$ cat src/rtl/word_to_byte_serializer_pkg.sv
// Shared definitions for the word-to-byte serializer and its deserializer peer.
package word_to_byte_serializer_pkg;

  typedef enum logic {
    IDLE = 1'b0,
    SEND = 1'b1
  } state_e;

  localparam int         BYTES_PER_WORD    = 4;
  localparam int         WORD_W            = 8 * BYTES_PER_WORD;
  localparam logic [1:0] LAST_BYTE         = 2'(BYTES_PER_WORD - 1);
  // Comma-style idle character, also expected by the deserializer.
  localparam logic [7:0] DEFAULT_IDLE_BYTE = 8'hBC;

endpackage

$ cat src/rtl/word_to_byte_serializer_if.sv
// Word-in / byte-out bus of the serializer, plus lane status.
interface word_to_byte_serializer_if;
  import word_to_byte_serializer_pkg::*;

  logic [WORD_W-1:0] in_data;
  logic              in_valid;
  logic              in_ready;
  logic [7:0]        data_out;
  logic              out_valid;
  logic              active;
  logic              align_err;

  // master: word source / byte-lane observer
  modport master (
    output in_data, in_valid,
    input  in_ready, data_out, out_valid, active, align_err
  );

  // slave: the serializer itself
  modport slave (
    input  in_data, in_valid,
    output in_ready, data_out, out_valid, active, align_err
  );

endinterface

$ cat src/rtl/word_to_byte_serializer_phase_edge_detect.sv
// Rising-edge detector on the sampled clk_1 phase reference.
module phase_edge_detect (
  input  logic clk_in,
  input  logic reset_L,
  input  logic clk_1_phase,
  output logic phase_edge
);

  logic phase_q;

  // Previous phase sample; resets high so a phase already high out of reset is not an edge.
  always_ff @(posedge clk_in) begin
    if (!reset_L) phase_q <= 1'b1;
    else          phase_q <= clk_1_phase;
  end

  assign phase_edge = clk_1_phase & ~phase_q;

endmodule

$ cat src/rtl/word_to_byte_serializer.sv
// Serializes one 32-bit word per clk_1 period into 4 bytes (MSB first) on the
// clk_4 domain, idling with IDLE_BYTE, tracking lane activity and word alignment.
module word_to_byte_serializer
  import word_to_byte_serializer_pkg::*;
#(
  parameter logic [7:0]  IDLE_BYTE    = DEFAULT_IDLE_BYTE,
  parameter int unsigned ACTIVE_WORDS = 4
) (
  input  logic                             clk_in,
  input  logic                             reset_L,
  input  logic                             clk_1_phase,
  word_to_byte_serializer_if.slave         bus
);

  localparam logic [3:0] ACTIVE_CNT = 4'(ACTIVE_WORDS);

  logic              phase_edge;
  logic              accept;
  logic              mid_word;
  state_e            state_q;
  logic [1:0]        byte_cnt_q;
  logic [WORD_W-1:0] shift_q;
  logic [7:0]        data_q;
  logic              valid_q;
  logic              err_q;
  logic [3:0]        word_cnt_q;
  logic [3:0]        word_cnt_inc;
  logic              active_q;

  phase_edge_detect u_edge (
    .clk_in      (clk_in),
    .reset_L     (reset_L),
    .clk_1_phase (clk_1_phase),
    .phase_edge  (phase_edge)
  );

  // No buffering: ready only on the phase edge, the word is taken or lost.
  assign accept       = phase_edge & bus.in_valid;
  // Bytes of the current word are still waiting to be shown.
  assign mid_word     = (state_q == SEND) && (byte_cnt_q != LAST_BYTE);
  assign word_cnt_inc = (word_cnt_q >= ACTIVE_CNT) ? word_cnt_q : word_cnt_q + 4'd1;

  // Byte FSM: load on accept, shift while bytes remain, otherwise fall back to idle.
  always_ff @(posedge clk_in) begin
    if (!reset_L) begin
      state_q    <= IDLE;
      byte_cnt_q <= '0;
      shift_q    <= '0;
      data_q     <= IDLE_BYTE;
      valid_q    <= 1'b0;
      err_q      <= 1'b0;
    end else begin
      // An edge that lands before the last byte drops the rest of the word.
      err_q <= phase_edge & mid_word;
      if (accept) begin
        state_q    <= SEND;
        byte_cnt_q <= '0;
        data_q     <= bus.in_data[WORD_W-1 -: 8];
        shift_q    <= bus.in_data << 8;
        valid_q    <= 1'b1;
      end else if (!phase_edge && mid_word) begin
        byte_cnt_q <= byte_cnt_q + 2'd1;
        data_q     <= shift_q[WORD_W-1 -: 8];
        shift_q    <= shift_q << 8;
      end else begin
        // Last byte done with no new word (or late phase), or edge without data.
        state_q    <= IDLE;
        byte_cnt_q <= '0;
        data_q     <= IDLE_BYTE;
        valid_q    <= 1'b0;
      end
    end
  end

  // Run length of cleanly aligned words; active once the run is long enough.
  always_ff @(posedge clk_in) begin
    if (!reset_L) begin
      word_cnt_q <= '0;
      active_q   <= 1'b0;
    end else if (phase_edge) begin
      if (!bus.in_valid) begin
        word_cnt_q <= '0;
        active_q   <= 1'b0;
      end else if (mid_word) begin
        // Misaligned word starts a fresh run.
        word_cnt_q <= 4'd1;
        active_q   <= 1'b0;
      end else begin
        word_cnt_q <= word_cnt_inc;
        active_q   <= (word_cnt_inc >= ACTIVE_CNT);
      end
    end
  end

  assign bus.in_ready  = phase_edge;
  assign bus.data_out  = data_q;
  assign bus.out_valid = valid_q;
  assign bus.active    = active_q;
  assign bus.align_err = err_q;

endmodule

$ cat src/flat_wrapper.sv
// flat-port wrapper written by rule: the top's interface ports become plain ports
module word_to_byte_serializer_flat import word_to_byte_serializer_pkg::*;
#(
  parameter logic [7:0]  IDLE_BYTE    = DEFAULT_IDLE_BYTE,
  parameter int unsigned ACTIVE_WORDS = 4
)
  (clk_in, reset_L, clk_1_phase, bus_in_data, bus_in_valid, bus_in_ready, bus_data_out, bus_out_valid, bus_active, bus_align_err);
  word_to_byte_serializer_if bus_i ();
  input  logic clk_in;
  input  logic reset_L;
  input  logic clk_1_phase;
  input wire logic [$bits(bus_i.in_data)-1:0] bus_in_data;
  input wire logic [$bits(bus_i.in_valid)-1:0] bus_in_valid;
  output wire logic [$bits(bus_i.in_ready)-1:0] bus_in_ready;
  output wire logic [$bits(bus_i.data_out)-1:0] bus_data_out;
  output wire logic [$bits(bus_i.out_valid)-1:0] bus_out_valid;
  output wire logic [$bits(bus_i.active)-1:0] bus_active;
  output wire logic [$bits(bus_i.align_err)-1:0] bus_align_err;
  assign bus_i.in_data = bus_in_data;
  assign bus_i.in_valid = bus_in_valid;
  assign bus_in_ready = bus_i.in_ready;
  assign bus_data_out = bus_i.data_out;
  assign bus_out_valid = bus_i.out_valid;
  assign bus_active = bus_i.active;
  assign bus_align_err = bus_i.align_err;
  word_to_byte_serializer #(.IDLE_BYTE(IDLE_BYTE), .ACTIVE_WORDS(ACTIVE_WORDS)) u_core (.clk_in(clk_in), .reset_L(reset_L), .clk_1_phase(clk_1_phase), .bus(bus_i));
endmodule
$ cat config.mk
export PLATFORM = asap7
export DESIGN_NAME = word_to_byte_serializer_flat
export DESIGN_NICKNAME = d
export VERILOG_FILES = /design/src/rtl/word_to_byte_serializer_pkg.sv /design/src/rtl/word_to_byte_serializer_if.sv /design/src/rtl/word_to_byte_serializer_phase_edge_detect.sv /design/src/rtl/word_to_byte_serializer.sv /design/src/flat_wrapper.sv
export SDC_FILE = /design/constraint.sdc
export NUM_CORES = 1
export LEC_CHECK = 0
export BUFFER_PORTS_ARGS = -buffer_cell BUFx3_ASAP7_75t_R
export CAP_MARGIN = 25
export CORE_MARGIN = 1.5
export CORE_UTILIZATION = 40
export CORNER = TC
export CTS_BUF_LIST = BUFx16f_ASAP7_75t_R
export DETAILED_ROUTE_END_ITERATION = 12
export GPL_TIMING_DRIVEN = 0
export PLACE_DENSITY = 0.69
export SYNTH_ARGS = -nofsm -noshare
export SYNTH_HDL_FRONTEND = slang
export SYNTH_HIERARCHICAL = 1
export SYNTH_MINIMUM_KEEP_SIZE = 0
export SYNTH_SLANG_ARGS = --single-unit
export TNS_END_PERCENT = 20
$ cat constraint.sdc
# times in ps, capacitances in fF
create_clock -name clk_in -period 580 [get_ports clk_in]
set_clock_uncertainty 10 [all_clocks]
set_input_delay 87 -clock clk_in [delete_from_list [all_inputs] [get_ports clk_in]]
set_output_delay 87 -clock clk_in [all_outputs]
set_load 1 [all_outputs]
$ cat asap7_excerpts/config.mk
# From asap7/config.mk (excerpt)
# The design's config.mk overrides what is set with ?=.
export DONT_USE_CELLS          = *x1p*_ASAP7* *xp*_ASAP7*
export DONT_USE_CELLS          += SDF* ICG*
export IO_PLACER_H             ?= M4
export IO_PLACER_V             ?= M5
export PLACE_DENSITY ?= 0.60
export MIN_ROUTING_LAYER       ?= M2
export MIN_CLK_ROUTING_LAYER   ?= M4
export MAX_ROUTING_LAYER       ?= M7
$ cat asap7_excerpts/tech.lef
# From asap7/lef/asap7_tech_1x_201209.lef (excerpt)
LAYER M1
  TYPE ROUTING ;
  DIRECTION VERTICAL ;
  PITCH 0.036 ;
  WIDTH 0.018 ;
END M1
LAYER M2
  TYPE ROUTING ;
  DIRECTION HORIZONTAL ;
  WIDTH 0.018 ;
  PITCH 0.045 0.036 ;
END M2
LAYER M3
  TYPE ROUTING ;
  DIRECTION VERTICAL ;
  PITCH 0.036 ;
  WIDTH 0.018 ;
END M3
LAYER M4
  TYPE ROUTING ;
  DIRECTION HORIZONTAL ;
  PITCH 0.048 ;
  WIDTH 0.024 ;
END M4
LAYER M5
  TYPE ROUTING ;
  DIRECTION VERTICAL ;
  PITCH 0.048 ;
  WIDTH 0.024 ;
END M5
LAYER M6
  TYPE ROUTING ;
  DIRECTION HORIZONTAL ;
  PITCH 0.064 ;
  WIDTH 0.032 ;
END M6
LAYER M7
  TYPE ROUTING ;
  DIRECTION VERTICAL ;
  PITCH 0.064 ;
  WIDTH 0.032 ;
  TYPE ROUTING ;
  DIRECTION VERTICAL ;
END M7
# From asap7/lef/asap7sc7p5t_28_R_1x_220121a.lef (excerpt)
SITE asap7sc7p5t
  CLASS CORE ;
  SIZE 0.054 BY 0.270 ;
END asap7sc7p5t
$ cat asap7_excerpts/setRC.tcl
# From asap7/setRC.tcl (excerpt)
# Resistance in kohm and capacitance in fF, per um of wire. Final timing uses extracted values instead.
set_layer_rc -layer M2 -resistance 4.62311E-02 -capacitance 1.84542E-01
set_layer_rc -layer M3 -resistance 3.63251E-02 -capacitance 1.53955E-01
set_layer_rc -layer M4 -resistance 2.03083E-02 -capacitance 1.89434E-01
set_layer_rc -layer M5 -resistance 1.93005E-02 -capacitance 1.71593E-01
set_layer_rc -layer M6 -resistance 1.18619E-02 -capacitance 1.76146E-01
set_layer_rc -layer M7 -resistance 1.25311E-02 -capacitance 1.47030E-01
set_wire_rc -signal -resistance 3.23151E-02 -capacitance 1.73323E-01
set_wire_rc -clock -resistance 5.13971E-02 -capacitance 1.44549E-01
$ cat asap7_excerpts/cells.lib
/* An excerpt, not the whole library; the values are those that the flow read. It holds, for a
   selection of cell families, the type with the most total area after synthesis (run 1). Some cells
   of the worst setup path after layout (run 1) are included. Some of that path's arcs have their
   delay table, in full. The other tables are samples, cut to their first index points. All files
   have the units and conditions of the first. Other cells, attributes and tables are omitted. */
/* asap7/lib/NLDM/asap7sc7p5t_AO_RVT_TT_nldm_211120.lib.gz */
library (asap7sc7p5t_AO_RVT_TT_nldm_211120) {
  delay_model : table_lookup;
  capacitive_load_unit (1,ff);
  leakage_power_unit : "1pW";
  time_unit : "1ps";
  voltage_unit : "1V";
  nom_temperature : 25;
  nom_voltage : 0.7;
  operating_conditions (PVT_0P7V_25C) {
    process : 1;
    temperature : 25;
    voltage : 0.7;
  }
  cell (AO32x1_ASAP7_75t_R) {
    area : 0.11664;
    leakage_power () {
      value : 118.948;
    }
    pin (Y) {
      direction : output;
      function : "(A1 * A2 * A3) + (B1 * B2)";
      max_capacitance : 46.08;
    }
    pin (A1) {
      direction : input;
      capacitance : 0.502399;
    }
    pin (A2) {
      direction : input;
      capacitance : 0.416872;
    }
    pin (A3) {
      direction : input;
      capacitance : 0.465327;
    }
    pin (B1) {
      direction : input;
      capacitance : 0.443051;
    }
    pin (B2) {
      direction : input;
      capacitance : 0.401133;
    }
  }
}
/* asap7/lib/NLDM/asap7sc7p5t_INVBUF_RVT_TT_nldm_220122.lib.gz */
library (asap7sc7p5t_INVBUF_RVT_TT_nldm_211120) {
  lu_table_template (delay_template_7x7_x1) {
    variable_1 : input_net_transition;
    variable_2 : total_output_net_capacitance;
  }
  cell (BUFx6f_ASAP7_75t_R) {
    area : 0.1458;
    pin (Y) {
      direction : output;
      function : "A";
      max_capacitance : 184.32;
      timing () {
        related_pin : "A";
        timing_sense : positive_unate;
        timing_type : combinational;
        cell_fall (delay_template_7x7_x1) {
          index_1 ("5, 10, 20, 40, 80, 160, 320");
          index_2 ("2.88, 5.76, 11.52, 23.04, 46.08, 92.16, 184.32");
          values ( \
            "15.8558, 18.1043, 21.8641, 28.5753, 41.4033, 66.7055, 117.228", \
            "17.6858, 19.9362, 23.7036, 30.4251, 43.2495, 68.5685, 119.083", \
            "21.2604, 23.4789, 27.2467, 33.9522, 46.7578, 72.028, 122.543", \
            "27.2737, 29.6023, 33.501, 40.2615, 53.0502, 78.4474, 128.971", \
            "35.5785, 38.1133, 42.1747, 49.1103, 61.9839, 87.2891, 137.748", \
            "46.8189, 49.6562, 54.0969, 61.3466, 74.2953, 99.6163, 150.213", \
            "62.2754, 65.5446, 70.569, 78.3292, 91.6669, 116.761, 167" \
          );
        }
      }
    }
    pin (A) {
      direction : input;
      capacitance : 1.20287;
    }
  }
}
/* asap7/lib/NLDM/asap7sc7p5t_OA_RVT_TT_nldm_211120.lib.gz */
library (asap7sc7p5t_OA_RVT_TT_nldm_211120) {
  cell (OA21x2_ASAP7_75t_R) {
    area : 0.10206;
    leakage_power () {
      value : 177.822;
    }
    pin (Y) {
      direction : output;
      function : "(A1 * B) + (A2 * B)";
      max_capacitance : 92.16;
    }
    pin (A1) {
      direction : input;
      capacitance : 0.554684;
    }
    pin (A2) {
      direction : input;
      capacitance : 0.584891;
    }
    pin (B) {
      direction : input;
      capacitance : 0.572654;
    }
  }
}
/* asap7/lib/NLDM/asap7sc7p5t_SEQ_RVT_TT_nldm_220123.lib */
library (asap7sc7p5t_SEQ_RVT_TT_nldm_220123) {
  power_lut_template (passive_power_template_7x1) {
    variable_1 : input_transition_time;
  }
  cell (DFFHQNx1_ASAP7_75t_R) {
    area : 0.2916;
    leakage_power () {
      value : 229.737;
    }
    pin (QN) {
      direction : output;
      function : "IQN";
      max_capacitance : 46.08;
    }
    pin (CLK) {
      direction : input;
      capacitance : 0.474736;
      internal_power () {
        when : "(!D * !QN)";
        fall_power (passive_power_template_7x1) {
          index_1 ("5, 10");
          values ( \
            "0.573837, 0.570405" \
          );
        }
      }
    }
    pin (D) {
      direction : input;
      capacitance : 0.558822;
    }
    ff (IQN,IQNN) {
      clocked_on : "CLK";
      next_state : "!D";
    }
  }
}
/* asap7/lib/NLDM/asap7sc7p5t_SIMPLE_RVT_TT_nldm_211120.lib.gz */
library (asap7sc7p5t_SIMPLE_RVT_TT_nldm_211120) {
  lu_table_template (delay_template_7x7_x1) {
    variable_1 : input_net_transition;
    variable_2 : total_output_net_capacitance;
  }
  cell (AND2x4_ASAP7_75t_R) {
    area : 0.1458;
    pin (Y) {
      direction : output;
      function : "(A * B)";
      max_capacitance : 184.32;
      timing () {
        related_pin : "B";
        timing_sense : positive_unate;
        timing_type : combinational;
        cell_fall (delay_template_7x7_x1) {
          index_1 ("5, 10, 20, 40, 80, 160, 320");
          index_2 ("2.88, 5.76, 11.52, 23.04, 46.08, 92.16, 184.32");
          values ( \
            "18.3162, 21.3482, 26.6195, 36.3017, 55.1706, 92.8013, 167.824", \
            "19.9531, 23.0185, 28.2811, 37.9827, 56.8738, 94.4759, 169.524", \
            "23.5853, 26.6441, 31.7598, 41.4438, 60.4536, 98.0235, 173.079", \
            "29.9107, 33.0329, 38.357, 48.0821, 66.9339, 104.49, 179.53", \
            "38.7101, 42.114, 47.6299, 57.5061, 76.3985, 113.999, 188.973", \
            "51.1006, 54.7865, 60.7765, 70.838, 89.8479, 127.557, 202.445", \
            "68.4431, 72.7594, 79.2852, 89.8106, 108.917, 146.392, 221.453" \
          );
        }
      }
    }
    pin (A) {
      direction : input;
      capacitance : 1.02282;
    }
    pin (B) {
      direction : input;
      capacitance : 0.986417;
    }
  }
  cell (AND3x1_ASAP7_75t_R) {
    area : 0.08748;
    leakage_power () {
      value : 100.76;
    }
    pin (Y) {
      direction : output;
      function : "(A * B * C)";
      max_capacitance : 46.08;
    }
    pin (A) {
      direction : input;
      capacitance : 0.589755;
    }
    pin (B) {
      direction : input;
      capacitance : 0.553015;
    }
    pin (C) {
      direction : input;
      capacitance : 0.55229;
    }
  }
}
Cells and area after synthesis (run 1), for the excerpt's cell types
{"cell_type": "DFFHQNx1", "n": 42, "area_um2": 12.247}
{"cell_type": "AO32x1", "n": 21, "area_um2": 2.449}
{"cell_type": "OA21x2", "n": 23, "area_um2": 2.347}
{"cell_type": "AND3x1", "n": 23, "area_um2": 2.012}
{"cell_type": "AND2x4", "n": 2, "area_um2": 0.292}
{"cell_type": "BUFx6f", "n": 2, "area_um2": 0.292}
{"cell_type": "types not in the excerpt (20)", "n": 112, "area_um2": 8.777}
{"cell_type": "all cells", "n": 225, "area_um2": 28.416}

Slew, load and delay along the final worst setup path (run 1)
Extracted parasitics: loads include the wires, and delays are computed at the effective capacitance, not at the whole load.
{"block": "layout_launch", "kind": "input port to flip-flop", "port_arrival_ps": 87.0}
{"cell_type": "BUFx3", "arc": "A->Y", "edge_in_out": "fall->fall", "input_wire_delay_ps": 0.0, "input_transition_ps": 0.1, "fanout": 2, "load_cap_fF": 2.28, "cell_delay_ps": 16.2}
{"cell_type": "AND2x4", "arc": "B->Y", "edge_in_out": "fall->fall", "input_wire_delay_ps": 0.2, "input_transition_ps": 10.0, "fanout": 2, "load_cap_fF": 3.08, "cell_delay_ps": 20.1}
{"cell_type": "BUFx12f", "arc": "A->Y", "edge_in_out": "fall->fall", "input_wire_delay_ps": 0.2, "input_transition_ps": 10.3, "fanout": 10, "load_cap_fF": 10.40, "cell_delay_ps": 19.7}
{"cell_type": "AND2x4", "arc": "A->Y", "edge_in_out": "fall->fall", "input_wire_delay_ps": 1.0, "input_transition_ps": 12.7, "fanout": 7, "load_cap_fF": 4.38, "cell_delay_ps": 23.3}
{"cell_type": "AO21x1", "arc": "B->Y", "edge_in_out": "fall->fall", "input_wire_delay_ps": 0.5, "input_transition_ps": 13.2, "fanout": 1, "load_cap_fF": 1.29, "cell_delay_ps": 25.2}
{"cell_type": "BUFx6f", "arc": "A->Y", "edge_in_out": "fall->fall", "input_wire_delay_ps": 0.1, "input_transition_ps": 13.9, "fanout": 5, "load_cap_fF": 6.91, "cell_delay_ps": 21.9}
{"cell_type": "BUFx12f", "arc": "A->Y", "edge_in_out": "fall->fall", "input_wire_delay_ps": 0.2, "input_transition_ps": 12.8, "fanout": 10, "load_cap_fF": 14.66, "cell_delay_ps": 21.7}
{"cell_type": "NOR2x1", "arc": "B->Y", "edge_in_out": "fall->rise", "input_wire_delay_ps": 2.9, "input_transition_ps": 17.5, "fanout": 1, "load_cap_fF": 0.77, "cell_delay_ps": 11.8}
{"cell_type": "OA21x2", "arc": "A2->Y", "edge_in_out": "rise->rise", "input_wire_delay_ps": 0.1, "input_transition_ps": 13.7, "fanout": 1, "load_cap_fF": 0.63, "cell_delay_ps": 21.0}
{"block": "layout_path_end", "arrival_time_ps": 273.3, "required_ps": 597.2, "path_slack_ps": 323.9}

==> results by group, run 1 <==
Outcome
  • Status: finished, final reports clean

Clocking
  • Maximum clock path buffer count: 2
  • Setup bufs post-CTS: 0
  • Htree depth: 2
  • CTS buffer count: 5
  • Clk root buf: BUFx16f
  • CTS Hold Bufs: 0
  • Clk slew on worst S/H paths: 10 ps
  • Clk sinks: 42
  • CTS tree: built
  • PostCTS Resize Cnt: 0
  • Skew-Pair Late Insertion Delay: 40 ps

STA
  • Min Tclk post-route: 256 ps
  • Fin crit share: 44.2%
  • FMAX: 3900 MHz
  • RSZ-0062 raised after global routing: no
  • Slew @ Worst Pin: 47.1 ps
  • Relative slew slack: 85.3%
  • Final setup margin: 324 ps
  • Final Max Slew Viols: 0
  • Post-Route Setup TNS: 0 ps
  • Final hold vios: 0
  • Setup Viol. Count Final: 0

Global routing
  • First-pass GRT wire length: 861 microns
  • Vias in the first global route: 1790
  • Global route total overflow: 0
  • Largest net degree at the start of global routing: 14
  • All-layer global routing usage: 5.05%

Synth
  • Syn avg cell area: 0.126 sq um
  • Synthesized area: 28.4 sq um
  • Seq cells post-synth: 42
  • Sequential share of the synthesized area: 43.1%
  • Synth Net Count: 261
  • Post-Synthesis Cells: 225
  • Yosys warnings: 34
  • Netlist cell types: 26

Place
  • Post-DP HPWL: 405 microns
  • Number of port buffers: 47
  • Pre-CTS setup slack: 280 ps
  • Placement Cell Area: 34.3 sq um
  • RePlAce Congestion: 0.524

Power
  • Max IR drop VDD: 0.00173 V
  • Switch share: 20.6%
  • Internal: 0.172 mW
  • Pwr dens: 5980 nW/um^2
  • Register share of total power: 41.6%
  • Logic pwr share: 9.1%
  • Tot Pwr: 0.217 mW
  • Psw: 0.0447 mW
  • Leakage: 38.0 nW
  • Clock power frac: 49.3%

Routing
  • First-pass DRT Iterations: 2
  • Wl on M2: 243 microns
  • First DRT Iteration DRCs: 101
  • Post-route ant nets: 0
  • Wire length per cell: 1.56 microns
  • Routed vias/inst: 5.79
  • Routed Wire Length: 532 microns
  • Via count: 1968
  • Routed wl M3: 214 microns
  • M4 wire len: 49 microns
  • Post-route DRC: 0

Floorplanning
  • Die Ht: 11.4 microns
  • Core area: 67.8 sq um
  • Die Span X: 11.4 microns
  • # rows: 30
  • IO Count: 48
  • Die ar.: 131 sq um
  • Initial core utilization: 41.9%

Final layout
  • Final nets: 315
  • Area Growth Syn to Fin: 27.8%
  • Most frequent cells in the layout: BUFx3, DFFHQNx1, INVx1
  • Commonest non-fill, non-tap cell in the layout: BUFx3
  • Fraction of layout cells with a size suffix above 1: 42.1%
  • Inserted Diodes: 0
  • Fillers: 375
  • Final Cell Area: 36.3 sq um

Setup path
  • Worst-case reg-to-reg path depth: 8
  • Critical path class: in -> reg
  • CP Max Fanout: 10
  • Worst Path Required: 597 ps
  • Setup crit end kind: flop
  • Crit path DAT: 273 ps
  • Startpoint Class: input pin

Flow run
  • Max Cap Violations: 0

Min path
  • Hold depth: 1
  • Worst Hold Class: reg -> reg
## cell families (layout without fill, tap and decap cells)
kind of cell,Yosys count,count (layout),synth area share (%)
AND/OR/NAND/NOR,72,72,24.0
XOR/XNOR,1,1,0.564
flip-flops,42,42,43.1
buffers and inverters,60,115,13.1
AO/OA/AOI/OAI,50,50,19.2
## routing by layer
layer | GRT usage, % | vias up
M5 | 2.77 | 2
M4 | 2.03 | 20
M1 | - | 857
M2 | 12.1 | 977
M6 | 0 | 0
M3 | 8.13 | 112
M7 | 0 | -
## worst max-delay path, stage by stage
cell and delay [ps]:
BUFx3 16, AND2x4 20, BUFx12f 20, AND2x4 23, AO21x1 25, BUFx6f 22
BUFx12f 22, NOR2x1 12, OA21x2 21
## flip-flops by register name (all words and copies together), names as in the netlist
signal,cells
u_core/bus.data_out,8
u_core/word_cnt_q,4
u_core/bus.out_valid,1
u_core/u_edge/phase_q,1
u_core/bus.active,1
u_core/shift_q,24
u_core/byte_cnt_q,2
u_core/bus.align_err,1
## power groups by stage
stage          Clock (mW)  Sequential [mW]  Combinational, mW
2_1_floorplan           0           0.0923             0.0119
3_3_place_gp            0           0.0924             0.0198
3_5_place_dp            0           0.0924             0.0198
4_1_cts             0.108           0.0904             0.0199
5_1_grt             0.111           0.0903             0.0208
6_report            0.107           0.0904             0.0198
## per-stage QoR
stage | utilization (%) | std cells | hold WS (ps)
2_1_floorplan | - | 225 | 46.6
3_3_place_gp | 50.6 | 332 | 48.4
3_5_place_dp | 50.6 | 332 | 48.8
4_1_cts | 53.6 | 340 | 49.8
5_1_grt | 53.6 | 340 | 50.3
6_report | 53.6 | 340 | 49.6
## final timing paths
check | startpoint | end | slack [ps]
max reg2reg | u_core/u_edge/phase_q | u_core/shift_q[27] | 332
min | u_core/byte_cnt_q[0] | u_core/byte_cnt_q[0] | 50
max | clk_1_phase | u_core/shift_q[27] | 324
min reg2reg | u_core/byte_cnt_q[0] | u_core/byte_cnt_q[0] | 50
## synthesized netlist by cell type, drive strengths merged
cell type | count | area, sq um
OA211 | 2 | 0.233
OA21 | 23 | 2.35
AO21 | 2 | 0.175
OR4 | 1 | 0.102
XNOR2 | 1 | 0.160
NAND2 | 13 | 1.20
AND4 | 6 | 0.612
INV | 42 | 1.85
AOI22 | 1 | 0.146
OR2 | 1 | 0.0875
OR3 | 3 | 0.277
AO32 | 21 | 2.45
AOI21 | 1 | 0.117
AND3 | 23 | 2.01
AND2 | 11 | 1.08
NOR2 | 14 | 1.46
BUF | 18 | 1.87
DFFHQN | 42 | 12.2
## final cells by class
type | count | area [sq um] | share of cell area, %
inverter | 42 | 1.85 | 5.10
clock inverter | 2 | 0.117 | 0.321
timing repair buffer | 47 | 4.11 | 11.3
multi-input combinational | 123 | 12.5 | 34.3
clock buffer | 6 | 1.92 | 5.30
tap | 60 | 1.75 | 4.82
buffer | 18 | 1.87 | 5.14
sequential | 42 | 12.2 | 33.7
No activity file was read; power rests on OpenSTA's default activity.
==> run 2, diff against run 1 <==
Settings changed: ABC_AREA set to 1.
Clock period 580 ps to 240 ps, I/O delays scaled along.
==> run 2 against run 1 <==
Cell area grew 3.0%. Power rose by 130%. Non-clock buffer count shrank 5. Cell count increased by 4.1%. Sequential cell count did not move. Largest power group unchanged. Worst setup slack worse by 310 ps. Register-to-register slack lost 320 ps. Global-route usage fell by 0.14 points.
==> results by group, run 2 <==
Outcome
  • Status: finished, final reports clean (unchanged)

Setup path
  • Setup crit end: u_core/shift_q[28] (was u_core/shift_q[27])
  • CP peak stage delay: 62 ps (was 25 ps)
  • Startpoint Class: flop (was input pin)
  • Setup crit end kind: flop (unchanged)
  • Critical path depth: 6 (was 9)
  • Critical path cell sequence: INVx1 > AOI21x1 > AOI21x1 > BUFx6f > NAND2x1 > AOI21x1 (was BUFx3 > AND2x4 > BUFx12f > AND2x4 > AO21x1 > BUFx6f > BUFx12f > NOR2x1 > OA21x2)
  • Top Family by Delay on Critical Path: compound AO/OA/AOI/OAI gates (was buffers and inverters)
  • Worst Path Required: 255 ps (was 597 ps)
  • Flop-to-flop setup slack: 13 ps (was 332 ps)
  • Most Frequent Cell on Critical Path: AOI21x1
  • Crit path from: u_core/byte_cnt_q[1] (was clk_1_phase)
  • Slowest cell on crit path: DFFHQNx1 (was AO21x1)
  • Crit path DAT: 242 ps (was 273 ps)
  • FF-to-FF Start: u_core/byte_cnt_q[1] (was u_core/u_edge/phase_q)
  • Critical path class: reg -> reg (was in -> reg)
  • RR Endpoint: u_core/shift_q[28] (was u_core/shift_q[27])
  • CP Max Fanout: 10 (unchanged)
  • Buf+Inv Stages, Crit Path: 2 (was 4)
  • Worst-case reg-to-reg path depth: 6 (was 8)

Clocking
  • Htree depth: 2 (unchanged)
  • Clk root buf: BUFx16f (unchanged)
  • CTS buffer count: 5 (unchanged)
  • Clk slew on worst S/H paths: 11 ps (was 10 ps)
  • Skew-Pair Late Insertion Delay: 40 ps (about the same)
  • CTS tree: built (unchanged)
  • Clk sinks: 42 (unchanged)
  • Maximum clock path buffer count: 2 (unchanged)

Place
  • RePlAce Congestion: 0.494 (was 0.524)
  • Post-DP HPWL: 396 microns (was 405 microns)
  • Number of port buffers: 46 (was 47)
  • Cells after DPL: 344 (was 332)
  • Pre-CTS setup slack: -16.6 ps (was 280 ps)

Floorplanning
  • IO Count: 48 (unchanged)
  • Core area: 71.4 sq um (was 67.8 sq um)
  • Die Span X: 11.6 microns (was 11.4 microns)
  • # rows: 31 (was 30)
  • Initial core utilization: 41.3% (was 41.9%)
  • Die ar.: 134 sq um (was 131 sq um)
  • Die Ht: 11.6 microns (was 11.4 microns)

Synth
  • Synth async-reset ratio: 0% (unchanged)
  • Largest area contributor in the netlist: DFFHQNx1 (unchanged)
  • Synthesized area: 29.5 sq um (was 28.4 sq um)
  • Post-Synthesis Cells: 236 (was 225)
  • Netlist cell types: 19 (was 26)
  • Syn avg cell area: 0.125 sq um (was 0.126 sq um)
  • Synth Flop Type: DFFHQNx1 (unchanged)
  • Most common cell in the netlist: NAND2x1 (was DFFHQNx1)
  • Sequential share of the synthesized area: 41.5% (was 43.1%)
  • Top cells by count, synth: NAND2x1, AOI21x1, DFFHQNx1, INVx1, AND3x1 (was DFFHQNx1, INVx1, AND3x1, OA21x2, AO32x1)
  • Synth top area cells: DFFHQNx1, AOI21x1, NAND2x1, INVx1, AND3x1 (was DFFHQNx1, AO32x1, OA21x2, AND3x1, INVx1)
  • Synth Net Count: 272 (was 261)
  • Yosys warnings: 34 (unchanged)
  • Share of the synthesized area in the top cell type: 41.5% (was 43.1%)
  • Seq cells post-synth: 42 (unchanged)

Routing
  • First-pass DRT Iterations: 2 (unchanged)
  • Post-route DRC: 0 (unchanged)
  • Routed Wire Length: 514 microns (was 532 microns)
  • Wire length per cell: 1.45 microns (was 1.56 microns)
  • Post-route ant nets: 0 (unchanged)
  • First DRT Iteration DRCs: 42 (was 101)
  • Via count: 1914 (was 1968)
  • Routed vias/inst: 5.41 (was 5.79)

Min path
  • Worst Hold Class: in -> reg (was reg -> reg)

STA
  • Setup Viol. Count Final: 0 (unchanged)
  • Final hold vios: 0 (unchanged)
  • FMAX: 4410 MHz
  • Final Max Slew Viols: 0 (unchanged)
  • RSZ-0062 raised after global routing: no (unchanged)
  • Slew @ Worst Pin: 65.0 ps (was 47.1 ps)
  • Relative slew slack: 79.7% (was 85.3%)
  • Min Tclk post-route: 227 ps
  • Final setup margin: 13.2 ps (was 324 ps)
  • Post-Route Setup TNS: 0 ps (unchanged)
  • Fin crit share: 94.5%

Final layout
  • Final Non-Filler Cells: 354 (was 340)
  • Largest register FFs: 24 (unchanged)
  • Final nets: 327 (was 315)
  • Fraction of layout cells with a size suffix above 1: 28.1% (was 42.1%)
  • Largest reg by FF count: u_core/shift_q (unchanged)
  • Fillers: 392 (was 375)
  • Area Growth Syn to Fin: 26.9% (was 27.8%)
  • Commonest non-fill, non-tap cell in the layout: NAND2x1 (was BUFx3)
  • Most frequent cells in the layout: NAND2x1, BUFx3, AOI21x1 (was BUFx3, DFFHQNx1, INVx1)
  • Inserted Diodes: 0 (unchanged)

Global routing
  • All-layer global routing usage: 4.91% (was 5.05%)
  • Global route total overflow: 0 (unchanged)
  • Vias in the first global route: 1885 (was 1790)
  • First-pass GRT wire length: 862 microns (was 861 microns)
  • Largest net degree at the start of global routing: 14 (unchanged)

Power
  • Tot Pwr: 0.501 mW (was 0.217 mW)
  • Pwr dens: 13400 nW/um^2 (was 5980 nW/um^2)
  • Max IR drop VDD: 0.00430 V (was 0.00173 V)
  • Leakage: 36.2 nW (was 38.0 nW)

Flow run
  • Max Cap Violations: 0 (unchanged)
## run 2: changes by cell type in the layout (fill, tap and decap cells not counted), sizes merged, moves of 9 or more
cell / before / now
NOR2: 14 / 5
AOI21: 1 / 47
NAND2: 13 / 51
AO32: 21 / 0
OA21: 23 / 5
AND2: 11 / 2
## run 2: through the flow
| step | utilization [%] | hold WS [ps] | instance area (sq um) |
|---|---|---|---|
| global placement | 49.5 | 41.4 | 35.3 |
| CTS | 52.1 | 0.215 | 37.2 |
| finish | 52.4 | 2.99 | 37.4 |
| floorplan | - | 21.0 | 29.5 |
| detailed placement | 49.5 | 41.3 | 35.3 |
| global route | 52.4 | 1.18 | 37.4 |
## run 2: worst min-delay path, delay by kind of cell
kind	cells	cell delay (ps)
AND/OR/NAND/NOR	1	6
buffers and inverters	2	22
## run 2: metal layers
layer	vias up	GRT usage [%]	wire [microns]	share of wire, %
M7	-	0	0	0
M6	0	0	0	0
M5	0	2.44	33	6.4
M4	25	2.19	40	7.8
M3	82	8.51	217	42
M2	960	11.1	224	44
M1	847	-	-	-
## run 2: layout make-up
cell class	count	area, sq um	share of cell area, %
Buffer	12	1.17	3.12
Clock buffer	5	1.60	4.29
Clock inverter	3	0.204	0.546
Inverter	43	1.92	5.15
Multi-Input combinational cell	139	14.3	38.1
Sequential cell	42	12.2	32.7
Tap cell	62	1.81	4.83
Timing Repair Buffer	48	4.18	11.2
## run 2: power breakdown
part	switching [mW]	total, mW	internal [mW]
logic	0.0271	0.0508	0.0237
clock network	0.0842	0.232	0.148
registers	0.00185	0.217	0.216
## run 2: kinds of logic after synthesis
logic type / Yosys count / synth area share [%]
and+or+nand+nor: 77 / 23.7
AOI/OAI and AO/OA: 61 / 23.9
buffers and inverters: 55 / 10.3
DFF: 42 / 41.5
xor gates and xnor gates: 1 / 0.544
## run 2: what timing repair did
item	4_1_cts	5_1_grt
hold endpoints to repair	0	1
setup buffers	1	0
pin swaps	1	1
resized for setup	0	3
hold buffers	0	1
cloned	0	0
setup endpoints to repair	25	22
## run 2: worst min path at each step
| stage | startpoint | to | depth (start not counted) | slack, ps |
|---|---|---|---|---|
| after floorplan | reset_L | u_core/u_edge/phase_q | 1 | 21 |
| after global placement | u_core/shift_q[30] | u_core/bus.data_out[6] | 1 | 41 |
| after detailed placement | u_core/shift_q[25] | u_core/bus.data_out[1] | 1 | 41 |
| after CTS | reset_L | u_core/u_edge/phase_q | 2 | 0.2 |
| after global routing | clk_1_phase | u_core/u_edge/phase_q | 3 | 1 |
| final | clk_1_phase | u_core/u_edge/phase_q | 3 | 3 |
==> run 3, diff against run 2 <==
Settings changed: ABC_AREA 1 to not set.
==> run 3 against run 2 <==
Worst setup slack worse by 7.2 ps. Power is 4.7% higher. Register-to-register slack worse by 7 ps. Clock-buffer cell count is 1 higher. Clock power is 12% higher. Sequential cell count stayed put. First-iteration DRC count is 83% higher. Cell count is 4.2% lower.
==> results by group, run 3 (synthesized netlist as in run 1, its figures left out) <==
Outcome
  • Status: finished, final reports clean (unchanged)

Routing
  • First-pass DRT Iterations: 4 (was 2)
  • First DRT Iteration DRCs: 77 (was 42)
  • Wire length per cell: 1.58 microns (was 1.45 microns)
  • Routed Wire Length: 536 microns (was 514 microns)
  • Post-route DRC: 0 (unchanged)
  • Post-route ant nets: 0 (unchanged)
  • Routed vias/inst: 5.94 (was 5.41)
  • Via count: 2013 (was 1914)

STA
  • RSZ-0062 raised after global routing: yes (was no)
  • Final hold vios: 0 (unchanged)
  • Setup Viol. Count Final: 0 (unchanged)
  • Min Tclk post-route: 234 ps (was 227 ps)
  • Post-Route Setup TNS: 0 ps (unchanged)
  • FMAX: 4270 MHz (was 4410 MHz)
  • Slew @ Worst Pin: 46.2 ps (was 65.0 ps)
  • WHS: 1.88 ps (was 2.99 ps)
  • Relative slew slack: 85.5% (was 79.7%)
  • Final Max Slew Viols: 0 (unchanged)
  • Fin crit share: 97.5% (was 94.5%)

Clocking
  • CTS Hold Bufs: 0 (unchanged)
  • Skew-Pair Late Insertion Delay: 40 ps (about the same)
  • Clk sinks: 42 (unchanged)
  • CTS buffer count: 5 (unchanged)
  • PostCTS Resize Cnt: 0 (unchanged)
  • Clk root buf: BUFx16f (unchanged)
  • Maximum clock path buffer count: 2 (unchanged)
  • Setup bufs post-CTS: 0 (was 1)
  • Htree depth: 2 (unchanged)
  • Clk slew on worst S/H paths: 11 ps (about the same)
  • CTS tree: built (unchanged)

Final layout
  • Commonest non-fill, non-tap cell in the layout: BUFx3 (was NAND2x1)
  • Inserted Diodes: 0 (unchanged)
  • Area Growth Syn to Fin: 26.9% (about the same)
  • Final Cell Area: 36.1 sq um (was 37.4 sq um)
  • Largest register FFs: 24 (unchanged)
  • Final Non-Filler Cells: 339 (was 354)
  • Fillers: 376 (was 392)
  • Final core occ: 53.2% (was 52.4%)
  • Most frequent cells in the layout: BUFx3, DFFHQNx1, INVx1 (was NAND2x1, BUFx3, AOI21x1)
  • Final nets: 314 (was 327)
  • Fraction of layout cells with a size suffix above 1: 41.9% (was 28.1%)
  • Largest reg by FF count: u_core/shift_q (unchanged)

Global routing
  • Largest net degree at the start of global routing: 15 (was 14)
  • First-pass GRT wire length: 860 microns (was 862 microns)
  • Vias in the first global route: 1779 (was 1885)
  • Global route total overflow: 0 (unchanged)
  • All-layer global routing usage: 5.03% (was 4.91%)

Floorplanning
  • Die ar.: 131 sq um (was 134 sq um)
  • # rows: 30 (was 31)
  • Die Span X: 11.4 microns (was 11.6 microns)
  • Core area: 67.8 sq um (was 71.4 sq um)
  • Initial core utilization: 41.9% (was 41.3%)
  • IO Count: 48 (unchanged)
  • Die Ht: 11.4 microns (was 11.6 microns)

Setup path
  • Top Family by Delay on Critical Path: simple AND/OR/NAND/NOR gates (was compound AO/OA/AOI/OAI gates)
  • Critical path class: reg -> reg (unchanged)
  • Setup crit end kind: flop (unchanged)
  • Slowest cell on crit path: DFFHQNx1 (unchanged)
  • Critical path cell sequence: AND2x4 > BUFx12f > NOR2x2 > NAND2x1 > BUFx3 > AND3x1 > OA21x2 (was INVx1 > AOI21x1 > AOI21x1 > BUFx6f > NAND2x1 > AOI21x1)
  • Buf+Inv Stages, Crit Path: 2 (unchanged)
  • Startpoint Class: flop (unchanged)
  • Crit path DAT: 252 ps (was 242 ps)
  • Worst Path Required: 258 ps (was 255 ps)
  • CP Max Fanout: 10 (unchanged)
  • CP peak stage delay: 51 ps (was 62 ps)

Power
  • Psw: 0.108 mW (was 0.113 mW)
  • Max IR drop VDD: 0.00417 V (was 0.00430 V)
  • Pwr dens: 14500 nW/um^2 (was 13400 nW/um^2)
  • Clock power frac: 49.5% (was 46.4%)
  • Leakage: 37.4 nW (was 36.2 nW)
  • Register share of total power: 41.7% (was 43.4%)
  • Internal: 0.416 mW (was 0.387 mW)
  • Switch share: 20.7% (was 22.6%)
  • Logic pwr share: 8.9% (was 10.2%)

Place
  • Placement Cell Area: 34.3 sq um (was 35.3 sq um)
  • Post-DP HPWL: 405 microns (was 396 microns)
  • Number of port buffers: 47 (was 46)
  • Cells after DPL: 332 (was 344)
  • RePlAce Congestion: 0.524 (was 0.494)

Min path
  • Worst Hold Class: in -> reg (unchanged)

Flow run
  • Max Cap Violations: 0 (unchanged)
==> run 3: cell types whose count changed in the layout (fill, tap and decap cells not counted), moves of 7 or more <==
cell / delta
OA21x2: +18
AO32x1: +21
NAND2x1: -38
AND2x2: +9
AOI21x1: -46
NOR2x1: +7
==> run 3: final timing paths <==
kind	depth (start not counted)	end	startpoint	slack (ps)
setup reg to reg	7	u_core/shift_q[11]	u_core/u_edge/phase_q	6
setup / recovery	7	u_core/shift_q[11]	u_core/u_edge/phase_q	6
hold reg to reg	1	u_core/byte_cnt_q[0]	u_core/byte_cnt_q[0]	50
hold / removal	2	u_core/u_edge/phase_q	reset_L	2
==> run 3: layer usage <==
metal | GRT usage, % | wire (microns)
M2 | 12.2 | 244
M3 | 8.02 | 217
M4 | 2.06 | 48
M5 | 2.77 | 25
M6 | 0 | 0
M7 | 0 | 0
==> run 3: power by group through the flow <==
| stage | logic (mW) | clock network, mW | registers (mW) |
|---|---|---|---|
| 3_3_place_gp | 0.0479 | 0 | 0.223 |
| 3_5_place_dp | 0.0479 | 0 | 0.223 |
| 4_1_cts | 0.0467 | 0.261 | 0.218 |
| 5_1_grt | 0.0487 | 0.267 | 0.218 |
| 2_1_floorplan | 0.0287 | 0 | 0.223 |
| 6_report | 0.0464 | 0.259 | 0.218 |
==> run 3: layout make-up <==
| class | count | area, sq um | share of cell area, % |
|---|---|---|---|
| clock inverters | 2 | 0.117 | 0.323 |
| inverters | 42 | 1.85 | 5.14 |
| well taps | 60 | 1.75 | 4.85 |
| plain buffers | 17 | 1.60 | 4.45 |
| repair buffers | 47 | 4.11 | 11.4 |
| flip-flops and latches | 42 | 12.2 | 34.0 |
| clock buffers | 6 | 1.92 | 5.34 |
| multi-input cells | 123 | 12.5 | 34.5 |
==> run 3: worst reg2reg max path, stage by stage (launching register included) <==
cell and delay, ps:
DFFHQNx1 51, AND2x4 24, BUFx12f 20, NOR2x2 19, NAND2x1 19, BUFx3 28, AND3x1 30, OA21x2 22
==> run 3: metrics by stage <==
step,setup slack [ps],total power [mW]
3_5_place_dp,-8.50,0.271
3_3_place_gp,-7.30,0.271
5_1_grt,-0.865,0.534
2_1_floorplan,0.711,0.252
4_1_cts,6.75,0.527
6_report,5.92,0.524
